[src/rtl/bnn_pkg.sv]
// Shared definitions for the BNN accelerator and its pixel packer front end.
// Holds stream widths common to both sides and the packer state encoding.
package bnn_pkg;

    localparam int unsigned BNN_DATA_WIDTH = 64;
    localparam int unsigned BNN_PIX_WIDTH  = 8;
    localparam int unsigned BNN_TID_WIDTH  = 4;

    typedef enum logic [0:0] {
        ACCUM = 1'b0,
        DROP  = 1'b1
    } pack_state_e;

endpackage

[src/rtl/bnn_pixel_packer.sv]
// Binarizes a per-pixel AXI-Stream against a runtime threshold and packs one frame of
// DATA_WIDTH pixels into a single DATA_WIDTH-bit beat, with a parking accumulator.
module bnn_pixel_packer
    import bnn_pkg::*;
#(
    parameter int unsigned DATA_WIDTH = BNN_DATA_WIDTH,
    parameter int unsigned PIX_WIDTH  = BNN_PIX_WIDTH,
    parameter int unsigned TID_WIDTH  = BNN_TID_WIDTH
) (
    input  logic                  clk,
    input  logic                  rst,
    input  logic [PIX_WIDTH-1:0]  cfg_threshold,
    input  logic [PIX_WIDTH-1:0]  s_axis_tdata,
    input  logic                  s_axis_tvalid,
    output logic                  s_axis_tready,
    input  logic                  s_axis_tlast,
    input  logic [TID_WIDTH-1:0]  s_axis_tid,
    output logic [DATA_WIDTH-1:0] m_axis_tdata,
    output logic                  m_axis_tvalid,
    input  logic                  m_axis_tready,
    output logic [TID_WIDTH-1:0]  m_axis_tid,
    output logic                  err_short,
    output logic                  err_long
);

    localparam int unsigned            CNT_WIDTH = $clog2(DATA_WIDTH);
    localparam logic [CNT_WIDTH-1:0]   CNT_MAX   = CNT_WIDTH'(DATA_WIDTH - 1);

    pack_state_e           state_q, state_d;
    logic [CNT_WIDTH-1:0]  pix_cnt_q, pix_cnt_d;
    logic [DATA_WIDTH-1:0] acc_q, acc_d;
    logic [TID_WIDTH-1:0]  acc_tid_q, acc_tid_d;
    logic                  acc_full_q, acc_full_d;
    logic [DATA_WIDTH-1:0] out_data_q, out_data_d;
    logic [TID_WIDTH-1:0]  out_tid_q, out_tid_d;
    logic                  out_valid_q, out_valid_d;
    logic                  err_short_q, err_short_d;
    logic                  err_long_q, err_long_d;

    logic                  out_free;
    logic                  accept;
    logic                  pix_bit;
    logic                  last_slot;
    logic [DATA_WIDTH-1:0] frame_bits;
    logic [TID_WIDTH-1:0]  frame_tid;

    always_comb begin
        out_free   = !out_valid_q || m_axis_tready;
        accept     = s_axis_tvalid && !acc_full_q;
        pix_bit    = (s_axis_tdata >= cfg_threshold);
        last_slot  = (pix_cnt_q == CNT_MAX);
        frame_bits = acc_q;
        frame_bits[pix_cnt_q] = pix_bit;
        frame_tid  = (pix_cnt_q == '0) ? s_axis_tid : acc_tid_q;

        state_d     = state_q;
        pix_cnt_d   = pix_cnt_q;
        acc_d       = acc_q;
        acc_tid_d   = acc_tid_q;
        acc_full_d  = acc_full_q;
        out_data_d  = out_data_q;
        out_tid_d   = out_tid_q;
        out_valid_d = out_valid_q;
        err_short_d = 1'b0;
        err_long_d  = 1'b0;

        if (out_valid_q && m_axis_tready) begin
            out_valid_d = 1'b0;
        end

        // A parked frame has priority; input is stalled while it waits.
        if (acc_full_q) begin
            if (out_free) begin
                out_data_d  = acc_q;
                out_tid_d   = acc_tid_q;
                out_valid_d = 1'b1;
                acc_full_d  = 1'b0;
                acc_d       = '0;
                pix_cnt_d   = '0;
            end
        end else if (accept) begin
            unique case (state_q)
                ACCUM: begin
                    if (s_axis_tlast || last_slot) begin
                        err_short_d = s_axis_tlast && !last_slot;
                        err_long_d  = !s_axis_tlast && last_slot;
                        state_d     = (!s_axis_tlast && last_slot) ? DROP : ACCUM;
                        pix_cnt_d   = '0;
                        if (out_free) begin
                            out_data_d  = frame_bits;
                            out_tid_d   = frame_tid;
                            out_valid_d = 1'b1;
                            acc_d       = '0;
                        end else begin
                            acc_d      = frame_bits;
                            acc_tid_d  = frame_tid;
                            acc_full_d = 1'b1;
                        end
                    end else begin
                        acc_d     = frame_bits;
                        acc_tid_d = frame_tid;
                        pix_cnt_d = pix_cnt_q + 1'b1;
                    end
                end
                DROP: begin
                    if (s_axis_tlast) begin
                        state_d   = ACCUM;
                        pix_cnt_d = '0;
                    end
                end
                default: state_d = ACCUM;
            endcase
        end
    end

    always_ff @(posedge clk or posedge rst) begin
        if (rst) begin
            state_q     <= ACCUM;
            pix_cnt_q   <= '0;
            acc_q       <= '0;
            acc_tid_q   <= '0;
            acc_full_q  <= 1'b0;
            out_data_q  <= '0;
            out_tid_q   <= '0;
            out_valid_q <= 1'b0;
            err_short_q <= 1'b0;
            err_long_q  <= 1'b0;
        end else begin
            state_q     <= state_d;
            pix_cnt_q   <= pix_cnt_d;
            acc_q       <= acc_d;
            acc_tid_q   <= acc_tid_d;
            acc_full_q  <= acc_full_d;
            out_data_q  <= out_data_d;
            out_tid_q   <= out_tid_d;
            out_valid_q <= out_valid_d;
            err_short_q <= err_short_d;
            err_long_q  <= err_long_d;
        end
    end

    assign s_axis_tready = !acc_full_q;
    assign m_axis_tdata  = out_data_q;
    assign m_axis_tid    = out_tid_q;
    assign m_axis_tvalid = out_valid_q;
    assign err_short     = err_short_q;
    assign err_long      = err_long_q;

endmodule
[config.mk]
export PLATFORM = asap7
export DESIGN_NAME = bnn_pixel_packer
export DESIGN_NICKNAME = d
export VERILOG_FILES = /design/src/rtl/bnn_pkg.sv /design/src/rtl/bnn_pixel_packer.sv
export SDC_FILE = /design/constraint.sdc
export NUM_CORES = 1
export LEC_CHECK = 0
export ABC_CLOCK_PERIOD_IN_PS = 1205
export BUFFER_PORTS_ARGS = -buffer_cell BUFx2_ASAP7_75t_R
export CORE_UTILIZATION = 40
export CORNER = WC
export CTS_CLUSTER_DIAMETER = 50
export DETAILED_ROUTE_END_ITERATION = 8
export GPL_TIMING_DRIVEN = 0
export PLACE_DENSITY = 0.63
export SLEW_MARGIN = 10
export SYNTH_ARGS = -nofsm -noshare
export SYNTH_HDL_FRONTEND = slang
export SYNTH_SLANG_ARGS = --single-unit
[constraint.sdc]
# times in ps, capacitances in fF
create_clock -name clk -period 1205 [get_ports clk]
set_input_delay 241 -clock clk [delete_from_list [all_inputs] [get_ports clk]]
set_output_delay 241 -clock clk [all_outputs]
set_load 1 [all_outputs]
-- Yosys cells after proc, flatten, opt, wreduce, memory -nomap -nowiden
Index checks and enable logic that the tools add are counted.
- $add $sub $neg: 1
- magnitude comparators: 3
- equal/unequal tests: 5
- multiplexer cells: 53
- bitwise logic cells: 2
- reductions and logical operators: 19
- operators with widths (cell ; count):
    two-way mux 64 bit ; 12
    bitwise mux 64 bit ; 1
    two-way mux 4 bit ; 9
    two-way mux 6 bit ; 5
    two-way mux 1 bit ; 23
    one-hot mux 6 bit (2 select lines) ; 1
    greater-or-equal comparator 8 bit ; 1
    AND reduction 4 bit ; 2
    less-than comparator 6 x 7 -> 1 bit (second input constant) ; 1
    adder 6 x 1 -> 6 bit (second input constant) ; 1
    demux 1 bit (select 6 bit) ; 1
    equality test 6 bit (second input constant) ; 1
    greater-or-equal comparator 6 x 1 -> 1 bit (second input constant) ; 1
    zero test 6 bit ; 1
    AND reduction 3 bit ; 2
    logical AND 1 bit ; 5
    zero test 1 bit ; 4
    inequality test 2 x 1 -> 1 bit (second input constant) ; 2
    nonzero test 2 bit ; 2
    inequality test 3 x 2 -> 1 bit (second input constant) ; 1
    logical OR 1 bit ; 2
    inequality test 2 bit (second input constant) ; 1
    NOT 1 bit ; 2
    one-hot mux 1 bit (2 select lines) ; 1
    AND reduction 2 bit ; 1
- bits in registers: 147
- input port bits: 25
- output and inout port bits: 72

-- Longest topological paths before layout
Gate-level depths: netlist of the first run.
- word-level depth: 10
- mapped depth: 10
- gate-level depth less buffers: 6

-- Worst setup path before layout of the first run
No wires, ideal clock.
- kind: input -> register
- start point: input port s_axis_tdata[7]
- end point: register acc_q[42]
- data arrival time: 558.3 ps
- data required time: 1164.4 ps
- setup slack: 606.1 ps
- stages on the path: 7
- path buffers: 1
- path through: INVx1 -> AO22x1 -> OR5x1 -> AO21x1 -> BUFx2 -> AO221x1 -> OAI22x1
- cells in the longest elaborated chain, start to end: 7
- RTL lines (what ; line ; text):
    from (decl) ; bnn_pixel_packer.sv:13 ; input logic [PIX_WIDTH-1:0] s_axis_tdata,
    greater-or-equal comparator 8 bit (*) ; bnn_pixel_packer.sv:50 ; pix_bit = (s_axis_tdata >= cfg_threshold);
    bitwise mux 64 bit (*) ; bnn_pixel_packer.sv:53 ; frame_bits[pix_cnt_q] = pix_bit;
    two-way mux 64 bit ; bnn_pixel_packer.sv:89 ; if (out_free) begin
    two-way mux 64 bit (*) ; bnn_pixel_packer.sv:84 ; if (s_axis_tlast || last_slot) begin
    two-way mux 64 bit (*) ; bnn_pixel_packer.sv:82 ; unique case (state_q)
    two-way mux 64 bit (*) ; bnn_pixel_packer.sv:81 ; end else if (accept) begin
    two-way mux 64 bit (*) ; bnn_pixel_packer.sv:72 ; if (acc_full_q) begin
    to (signal assigned) ; bnn_pixel_packer.sv:120 ; acc_q <= '0;
    to (signal assigned) ; bnn_pixel_packer.sv:131 ; acc_q <= acc_d;
    to (decl) ; bnn_pixel_packer.sv:31 ; logic [DATA_WIDTH-1:0] acc_q, acc_d;
Every way passes the cells marked *; elsewhere a longest branch is shown, timed or not. The select of a mux whose other input is x is not followed.
A chain may end at the register's enable or synchronous reset.

-- Worst setup path after layout of the first run
- start point: input port s_axis_tdata[7]
- end point: register acc_q[45]
The elaborated chain is that of the path after synthesis.

==> impl_metrics.ini, run 1 <==
[status]
outcome = complete, no violations

[yosys]
yosysMostFrequentCell = DFFASRHQNx1
netlist_top_cells_area = DFFASRHQNx1, OAI22x1, NAND2x1
ys_ff_latch = 147
synth_cells = 926
syn_area_per_cell_um2 = 0.140
synth_area_leader_cell = DFFASRHQNx1
synthArstFlopShare_pct = 100
yosys-top-cells-count = DFFASRHQNx1, INVx1, BUFx2
synth_seq_area_share_pct = 42.9
yosysWarnings = 1
synth_area_um2 = 130
synth_flop_cell = DFFASRHQNx1
synth_top_area_share_pct = 42.9
synth_cell_types = 32

[timing]
slew_violations = 0
worstMarginPinSlew_ps = 126
skew_ps = 10.3
fmax_mhz = 1750
fin_crit_ps = 571
setup_viol = 0
max-slew-margin-rel_pct = 60.6
report.final.hold_viol_count = 0
fin_crit_sh_pct = 47.4
final.setup.tns_ps = 0
rsz0062_at_grt = no

[cts]
clock_latency_ps = 131
clkTransAtPathRegs_ps = 25
clk_path_buf_depth = 2
cts_buffers = 17
cts_tree = built
postCtsSetupBuffers = 0
hold_buffers = 0
root_buffer = BUFx4
clkSinkCount = 147
post_cts_resized = 0
ctsHtreeMaxLevel = 4

[die]
ios = 97
die_w_um = 20.0
coreArea_um2 = 320
die_area_um2 = 401
rows = 66
start_util_pct = 40.6
fp.dieH_um = 20.0

[setup_path]
reg2reg_slack_ps = 655
crit_required_ps = 1290
end_kind = flop
rr_worst_depth = 8
r2r_end = acc_q[25]$_DFFE_PP0P_
r2r_start = acc_full_q$_DFF_PP0_
critPathLaunchType = input pin
cp.arrival_ps = 656
crit_type = input pin to flop
worst-path-max-fanout = 10

[routing]
dr.pass1.iters = 5
avgViaCountPerCell = 7.34
drt-m2-wl_um = 1240
wl_m4_um = 245
drt_iter0_drc = 250
wl_m3_um = 1510
final_antenna_net_count = 0
drc = 0
finalWirelength_um = 3060
wl_per_cell_um = 2.29
num_vias = 9802
maxUsedRoutingLayer = M5

[worst_hold_path]
hp-start = m_axis_tid[0]$_DFFE_PP0P_
worstHoldPathCells = 1
min_to = m_axis_tid[0]$_DFFE_PP0P_
hold_path_class = flop to flop

[global_routing]
grt_max_degree = 35
grt_usage_pct = 9.25
grt_pass1_wl_um = 4710
first_global_vias = 8633
overflow = 0

[place]
numPortBuffers = 96
place_hpwl_um = 2230
place.gp.congestion = 0.579
place_area_um2 = 149

[power]
powerDensity_nw_per_um2 = 1830
leakage_nw = 1800
ir_drop_uv = 778

[job]
drv_cap = 0

[layout]
drive_gt1_share_pct = 28.5
nets = 1216
syn_to_final_growth_pct = 18.1
final_design_area_no_fill_um2 = 154
diodes = 0
==> worst max-delay path: stages <==
cell and delay (ps):
BUFx2 23, INVx1 22, AO22x1 44, OR5x1 81, AO21x1 73, BUFx2 72, AO221x1 67, OAI22x1 27
==> sequential cells by signal, summed over array words and instances (netlist names) <==
| signal | count |
|---|---|
| acc_q | 64 |
| err_long | 1 |
| pix_cnt_q | 6 |
| acc_full_q | 1 |
| acc_tid_q | 4 |
| err_short | 1 |
| m_axis_tvalid | 1 |
| m_axis_tid | 4 |
| state_q | 1 |
| m_axis_tdata | 64 |
==> metrics by stage <==
step	total power, W	utilization (%)	instances	setup slack (ps)	hold WS, ps
global route	0.000291	47.9	1336	634	86.2
detailed placement	0.000178	46.4	1304	515	84.2
global placement	0.000177	46.0	1300	-2.22	83.8
finish	0.000281	47.9	1336	634	83.2
CTS	0.000283	47.9	1336	644	84.1
floorplan	0.000158	-	1072	262	79.6
==> final cells by class <==
| type | instances | area [um2] |
|---|---|---|
| clock inverter | 13 | 1.24 |
| sequential | 147 | 55.7 |
| tie | 147 | 6.43 |
| fill | 1779 | 167 |
| clock buffer | 19 | 3.75 |
| timing repair buffer | 100 | 8.28 |
| buffer | 92 | 7.84 |
| multi-input combinational | 583 | 61.9 |
| inverter | 103 | 4.55 |
| tap | 132 | 3.85 |
==> placed cells by master, fill, tap and decap left out, drive strengths merged <==
cell type / netlist / final
OR2: 30 / 30
AO22: 4 / 4
AO221: 47 / 47
OR4: 3 / 3
OAI22: 61 / 61
BUF: 92 / 211
XNOR2: 1 / 1
NAND2: 79 / 79
OA21: 66 / 66
OA22: 1 / 1
AO211: 1 / 1
AO31: 1 / 1
INV: 103 / 116
OA211: 7 / 7
OR5: 2 / 2
TIEHI: 1 / 147
OR3: 71 / 71
AOI21: 17 / 17
DFFASRHQN: 147 / 147
OAI21: 58 / 58
NOR2: 51 / 51
AO32: 8 / 8
AO21: 21 / 21
AND4: 13 / 13
AOI22: 1 / 1
AND3: 31 / 31
AND2: 9 / 9
==> routing by layer <==
metal / GRT usage (%) / vias to the layer above
M1: - / 3595
M2: 22.4 / 5562
M3: 18.4 / 568
M4: 2.47 / 77
M5: 1.89 / 0
M6: 0 / 0
M7: 0 / -
==> cells by family after synthesis <==
group                     after synthesis  synth area share (%)
other                                   1                0.0336
DFF                                   147                  42.9
xor gates and xnor gates                1                 0.123
buffers and inverters                 195                  9.50
and+or+nand+nor                       289                  19.7
AOI/OAI and AO/OA                     293                  27.8
==> how the worst max path moves through the flow <==
stage                          startpoint                        end  slack [ps]  cells after the start
after detailed placement  s_axis_tdata[7]      acc_q[45]$_DFFE_PP0P_         515                      8
after floorplan                       rst       acc_full_q$_DFF_PP0_         262                      1
after CTS                 s_axis_tdata[7]      acc_q[45]$_DFFE_PP0P_         644                      8
final                     s_axis_tdata[7]      acc_q[45]$_DFFE_PP0P_         634                      8
after global routing      s_axis_tdata[7]      acc_q[42]$_DFFE_PP0P_         634                      8
after global placement                rst  m_axis_tid[0]$_DFFE_PP0P_          -2                      2
==> where the power goes <==
part | internal, W | switching (W) | leakage [nW] | total [W]
logic | 0.0000323 | 0.0000544 | 1420 | 0.0000881
registers | 0.0000816 | 0.00000653 | 276 | 0.0000885
clock network | 0.0000556 | 0.0000493 | 97.9 | 0.000105
No activity file was read; power rests on OpenSTA's default activity.
==> run 2, diff against run 1 <==
- ABC_CLOCK_PERIOD_IN_PS: 1205 -> 585
- clock period: 1205 -> 585 ps (I/O delays scaled with it)
==> run 2 against run 1 <==
  * Routed wire length grew 0.20%
  * Critical path depth is the same
  * Cell count hardly changed
  * Count of clock-buffer cells in the layout rose by 3
  * Worst setup slack got worse by 600 ps
  * Global-route usage about the same
  * Largest power group unchanged
==> impl_metrics.ini, run 2 (same netlist as run 1, synthesis figures left out) <==
[status]
outcome = complete, no violations

[setup_path]
critPathLaunchType = flop
path_buf_inv = 5
crit_required_ps = 677
end_kind = flop
worst-path-max-fanout = 10
crit_type = flop to flop
r2r_start = acc_full_q$_DFF_PP0_
r2r_end = acc_q[25]$_DFFE_PP0P_
crit_path_max_incr_delay_ps = 102
rr_worst_depth = 8
reg2reg_slack_ps = 39
cp.arrival_ps = 638
crit_top_cell = BUFx2
cp_top_family = buffers and inverters
slowest_stage = DFFASRHQNx1
cp_cell_sequence = BUFx2 -> INVx1 -> AO21x1 -> BUFx2 -> OA21x2 -> BUFx2 -> AO32x1 -> BUFx2

[die]
coreArea_um2 = 320
die_w_um = 20.0
fp.dieH_um = 20.0
rows = 66
ios = 97
die_area_um2 = 401
start_util_pct = 40.6

[power]
p_total_w = 0.000573
combinationalPowerShare_pct = 31.5
total_switching_power_w = 0.000220
p_clk_share_pct = 36.8
power.internal_w = 0.000351
ir_drop_uv = 1400
leakage_nw = 1790
switching_share_pct = 38.5
seqPwrFrac_pct = 31.7
powerDensity_nw_per_um2 = 3730

[timing]
final.setup.tns_ps = 0
worstMarginPinSlew_ps = 136
setup_viol = 0
max-slew-margin-rel_pct = 57.4
skew_ps = 9.14
rsz0062_at_grt = no
slew_violations = 0
report.final.hold_viol_count = 0
fmax_mhz = 1830
fin_crit_ps = 546
hold_slack_ps = 9.54
fin_crit_sh_pct = 93.4

[cts]
cts_tree = built
clock_latency_ps = 127
root_buffer = BUFx4
clkSinkCount = 147
postCtsSetupBuffers = 0
post_cts_resized = 0
clkTransAtPathRegs_ps = 26
clk_path_buf_depth = 2
ctsHtreeMaxLevel = 4
cts_buffers = 17
hold_buffers = 0

[layout]
fillers = 1756
nets = 1215
final_core_util_pct = 47.9
layout_commonest_cell = BUFx2
diodes = 0
multi_input_area_um2 = 61.9
regArea_um2 = 55.7
drive_gt1_share_pct = 28.4
final_cell_mix = BUFx2, DFFASRHQNx1, TIEHIx1, INVx1, NAND2x1
final_cells = 1335
syn_to_final_growth_pct = 18.1

[place]
place.gp.congestion = 0.578
place_hpwl_um = 2240
place_inst = 1303
numPortBuffers = 96

[global_routing]
grt_pass1_wl_um = 4730
overflow = 0
grt_usage_pct = 9.26
first_global_vias = 8756
grt_max_degree = 45

[routing]
wl_m3_um = 1560
drt-m2-wl_um = 1200
final_antenna_net_count = 0
avgViaCountPerCell = 7.29
wl_m4_um = 257
wl_per_cell_um = 2.29
finalWirelength_um = 3060
drt_iter0_drc = 232
dr.pass1.iters = 6
num_vias = 9735
drc = 0

[job]
drv_cap = 0

[worst_hold_path]
hold_path_class = input pin to async pin
-- run 2: changes by cell type in the layout (fill, tap and decap cells not counted), sizes merged --
| cell | change |
|---|---|
| BUF | +2 |
| CKINVDC | +1 |
| INV | -4 |
-- run 2: area by class of cell --
class | count | share of cell area, %
Clock buffer | 22 | 2.60
Clock inverter | 10 | 0.712
Inverter | 103 | 2.98
Tap cell | 132 | 2.51
Sequential cell | 147 | 36.3
Buffer | 92 | 5.11
Timing Repair Buffer | 99 | 5.26
Multi-Input combinational cell | 583 | 40.3
Tie cell | 147 | 4.19
-- run 2: through the flow --
stage	setup slack [ps]	cell area, um2
after floorplan	91.5	136
after global placement	-25.6	147
after detailed placement	15.8	148
after CTS	45.2	153
after global routing	21.6	153
final	38.6	153
-- run 2: power groups by stage --
stage	sequential, W	combinational (W)	clock [W]
2_1_floorplan	0.000183	0.000140	0
3_3_place_gp	0.000185	0.000177	0
3_5_place_dp	0.000185	0.000180	0
4_1_cts	0.000182	0.000180	0.000214
5_1_grt	0.000183	0.000189	0.000221
6_report	0.000182	0.000180	0.000211
-- run 2: how the worst max path moves through the flow --
stage                             start                           end  slack (ps)  cells after the start
6_report           acc_full_q$_DFF_PP0_         acc_q[25]$_DFFE_PP0P_          39                      8
3_5_place_dp            s_axis_tdata[7]         acc_q[44]$_DFFE_PP0P_          16                      8
2_1_floorplan  pix_cnt_q[2]$_DFFE_PP0P_  m_axis_tdata[63]$_DFFE_PP0P_          92                     10
3_3_place_gp                        rst     m_axis_tid[3]$_DFFE_PP0P_         -26                      2
5_1_grt            acc_full_q$_DFF_PP0_         acc_q[25]$_DFFE_PP0P_          22                      8
4_1_cts            acc_full_q$_DFF_PP0_         acc_q[25]$_DFFE_PP0P_          45                      8
-- run 2: layer usage --
metal | share of wire, % | up-vias | GRT usage, %
M4 | 8.4 | 71 | 2.32
M3 | 51 | 569 | 19.1
M1 | - | 3593 | -
M5 | 1.6 | 0 | 1.68
M7 | 0 | - | 0
M6 | 0 | 0 | 0
M2 | 39 | 5502 | 22.0
==> run 3, diff against run 2 <==
- ABC_AREA: not set -> 1
- PLACE_DENSITY: 0.63 -> 0.62
==> run 3 against run 2 <==
  * Sequential share of layout area decreased by 3.1 points
  * Non-clock buffer count decreased by 34
  * Sequential cell count unchanged
  * Critical endpoint is now m_axis_tdata[42]$_DFFE_PP0P_
  * Highest routed layer unchanged
==> impl_metrics.ini, run 3 <==
[place]
place_area_um2 = 162
place_ws_ps = 44.9
numPortBuffers = 96
place_hpwl_um = 2240
place_inst = 1501
place.gp.congestion = 0.558

[yosys]
yosysWarnings = 1
synth_area_leader_cell = DFFASRHQNx1
ys_ff_latch = 147
synth_top_area_share_pct = 38.8
syn_area_per_cell_um2 = 0.128
yosysMostFrequentCell = INVx1
synth_area_um2 = 144
synth_flop_cell = DFFASRHQNx1
yosys-top-cells-count = INVx1, NOR2x1, DFFASRHQNx1
synth_cell_types = 24
synth_seq_area_share_pct = 38.8
synth_cells = 1118
synthArstFlopShare_pct = 100
netlist_top_cells_area = DFFASRHQNx1, OAI21x1, NOR2x1

[routing]
avgViaCountPerCell = 6.48
drc = 0
maxUsedRoutingLayer = M5
num_vias = 9930
drt-m2-wl_um = 1240
wl_m3_um = 1550
finalWirelength_um = 3120
final_antenna_net_count = 0
drt_iter0_drc = 153
wl_per_cell_um = 2.03
dr.pass1.iters = 4
wl_m4_um = 278

[timing]
max-slew-margin-rel_pct = 50.5
fmax_mhz = 1860
fin_crit_sh_pct = 91.7
setup_viol = 0
report.final.hold_viol_count = 0
worstMarginPinSlew_ps = 158
rsz0062_at_grt = no
skew_ps = 7.86
finalWorstSetupSlack_ps = 48.5
slew_violations = 0
final.setup.tns_ps = 0
fin_crit_ps = 537

[setup_path]
worst-path-max-fanout = 10
r2r_end = m_axis_tdata[42]$_DFFE_PP0P_
crit_required_ps = 676
rr_worst_depth = 7
crit_type = flop to flop
reg2reg_slack_ps = 48
critPathLaunchType = flop
r2r_start = acc_full_q$_DFF_PP0_
cp.arrival_ps = 628
end_kind = flop

[global_routing]
grt_usage_pct = 8.87
grt_max_degree = 47
overflow = 0
first_global_vias = 9306
grt_pass1_wl_um = 4880

[power]
powerDensity_nw_per_um2 = 4470
seqPwrFrac_pct = 34.2
p_clk_share_pct = 30.4
power.internal_w = 0.000470
ir_drop_uv = 1940
combinationalPowerShare_pct = 35.4
switching_share_pct = 37.0
total_switching_power_w = 0.000278
leakage_nw = 1770

[cts]
root_buffer = BUFx4
cts_tree = built
clkSinkCount = 147
cts_buffers = 17
postCtsSetupBuffers = 0
clock_latency_ps = 126
clkTransAtPathRegs_ps = 23
ctsHtreeMaxLevel = 4
post_cts_resized = 0
hold_buffers = 0
clk_path_buf_depth = 2

[status]
outcome = complete, no violations

[die]
start_util_pct = 40.8
rows = 69
ios = 97
fp.dieH_um = 21.0
die_w_um = 21.0
die_area_um2 = 439
coreArea_um2 = 352

[job]
drv_cap = 0

[layout]
final_core_util_pct = 47.6
diodes = 0
regArea_um2 = 55.7
fillers = 1967
final_cell_mix = INVx1, NOR2x1, DFFASRHQNx1, TIEHIx1, BUFx2
nets = 1407
final_cells = 1533
layout_commonest_cell = INVx1
multi_input_area_um2 = 73.4
final_design_area_no_fill_um2 = 168
syn_to_final_growth_pct = 16.7
drive_gt1_share_pct = 23.7

[worst_hold_path]
hold_path_class = input pin to async pin
[run 3: cell type report]
cell class | instances | share of cell area [%]
buffer | 58 | 2.82
timing repair buffer | 99 | 4.89
clock inverter | 9 | 0.478
inverter | 222 | 5.85
tap | 138 | 2.40
sequential | 147 | 33.2
clock buffer | 23 | 2.69
tie | 147 | 3.84
multi-input combinational | 690 | 43.8
[run 3: routing by layer]
metal / GRT usage [%] / vias to the layer above
M7: 0 / -
M6: 0 / 0
M5: 1.69 / 0
M4: 2.82 / 73
M3: 18.3 / 454
M2: 20.4 / 5557
M1: - / 3846
[run 3: through the flow]
stage	total power, W	hold WS [ps]
final	0.000750	7.59
after global routing	0.000781	0.838
after CTS	0.000757	4.60
after detailed placement	0.000529	92.1
after global placement	0.000526	91.1
after floorplan	0.000452	88.5
[run 3: worst max path at each step]
stage | startpoint | to | slack [ps] | cells past startpoint
3_5_place_dp | acc_full_q$_DFF_PP0_ | m_axis_tdata[40]$_DFFE_PP0P_ | 45 | 7
2_1_floorplan | pix_cnt_q[0]$_DFFE_PP0P_ | acc_q[0]$_DFFE_PP0P_ | 120 | 9
5_1_grt | acc_full_q$_DFF_PP0_ | m_axis_tdata[42]$_DFFE_PP0P_ | 20 | 7
3_3_place_gp | rst | m_axis_tdata[41]$_DFFE_PP0P_ | -41 | 2
4_1_cts | acc_full_q$_DFF_PP0_ | m_axis_tdata[41]$_DFFE_PP0P_ | 45 | 7
6_report | acc_full_q$_DFF_PP0_ | m_axis_tdata[42]$_DFFE_PP0P_ | 48 | 7
[run 3: cells by family (layout without fill, tap and decap cells)]
kind of cell	Yosys count	after routing	synth area share, %
flops	147	147	38.8
other cells	1	147	0.0305
simple gates	390	390	27.4
compound gates	296	296	23.3
buf+inv	280	411	10.1
xor+xnor	4	4	0.447
[run 3: power groups by stage]
stage | logic (W) | clock network [W] | registers (W)
2_1_floorplan | 0.000193 | 0 | 0.000259
6_report | 0.000265 | 0.000228 | 0.000256
4_1_cts | 0.000270 | 0.000231 | 0.000256
5_1_grt | 0.000284 | 0.000239 | 0.000258
3_3_place_gp | 0.000265 | 0 | 0.000261
3_5_place_dp | 0.000269 | 0 | 0.000261
[run 3: worst max-delay path, stage by stage (launching register included)]
cell and delay, ps:
DFFASRHQNx1 100, BUFx6f 43, INVx1 78, AOI21x1 62, NOR2x2 58, BUFx2 90
NOR2x1 37, AOI21x1 24
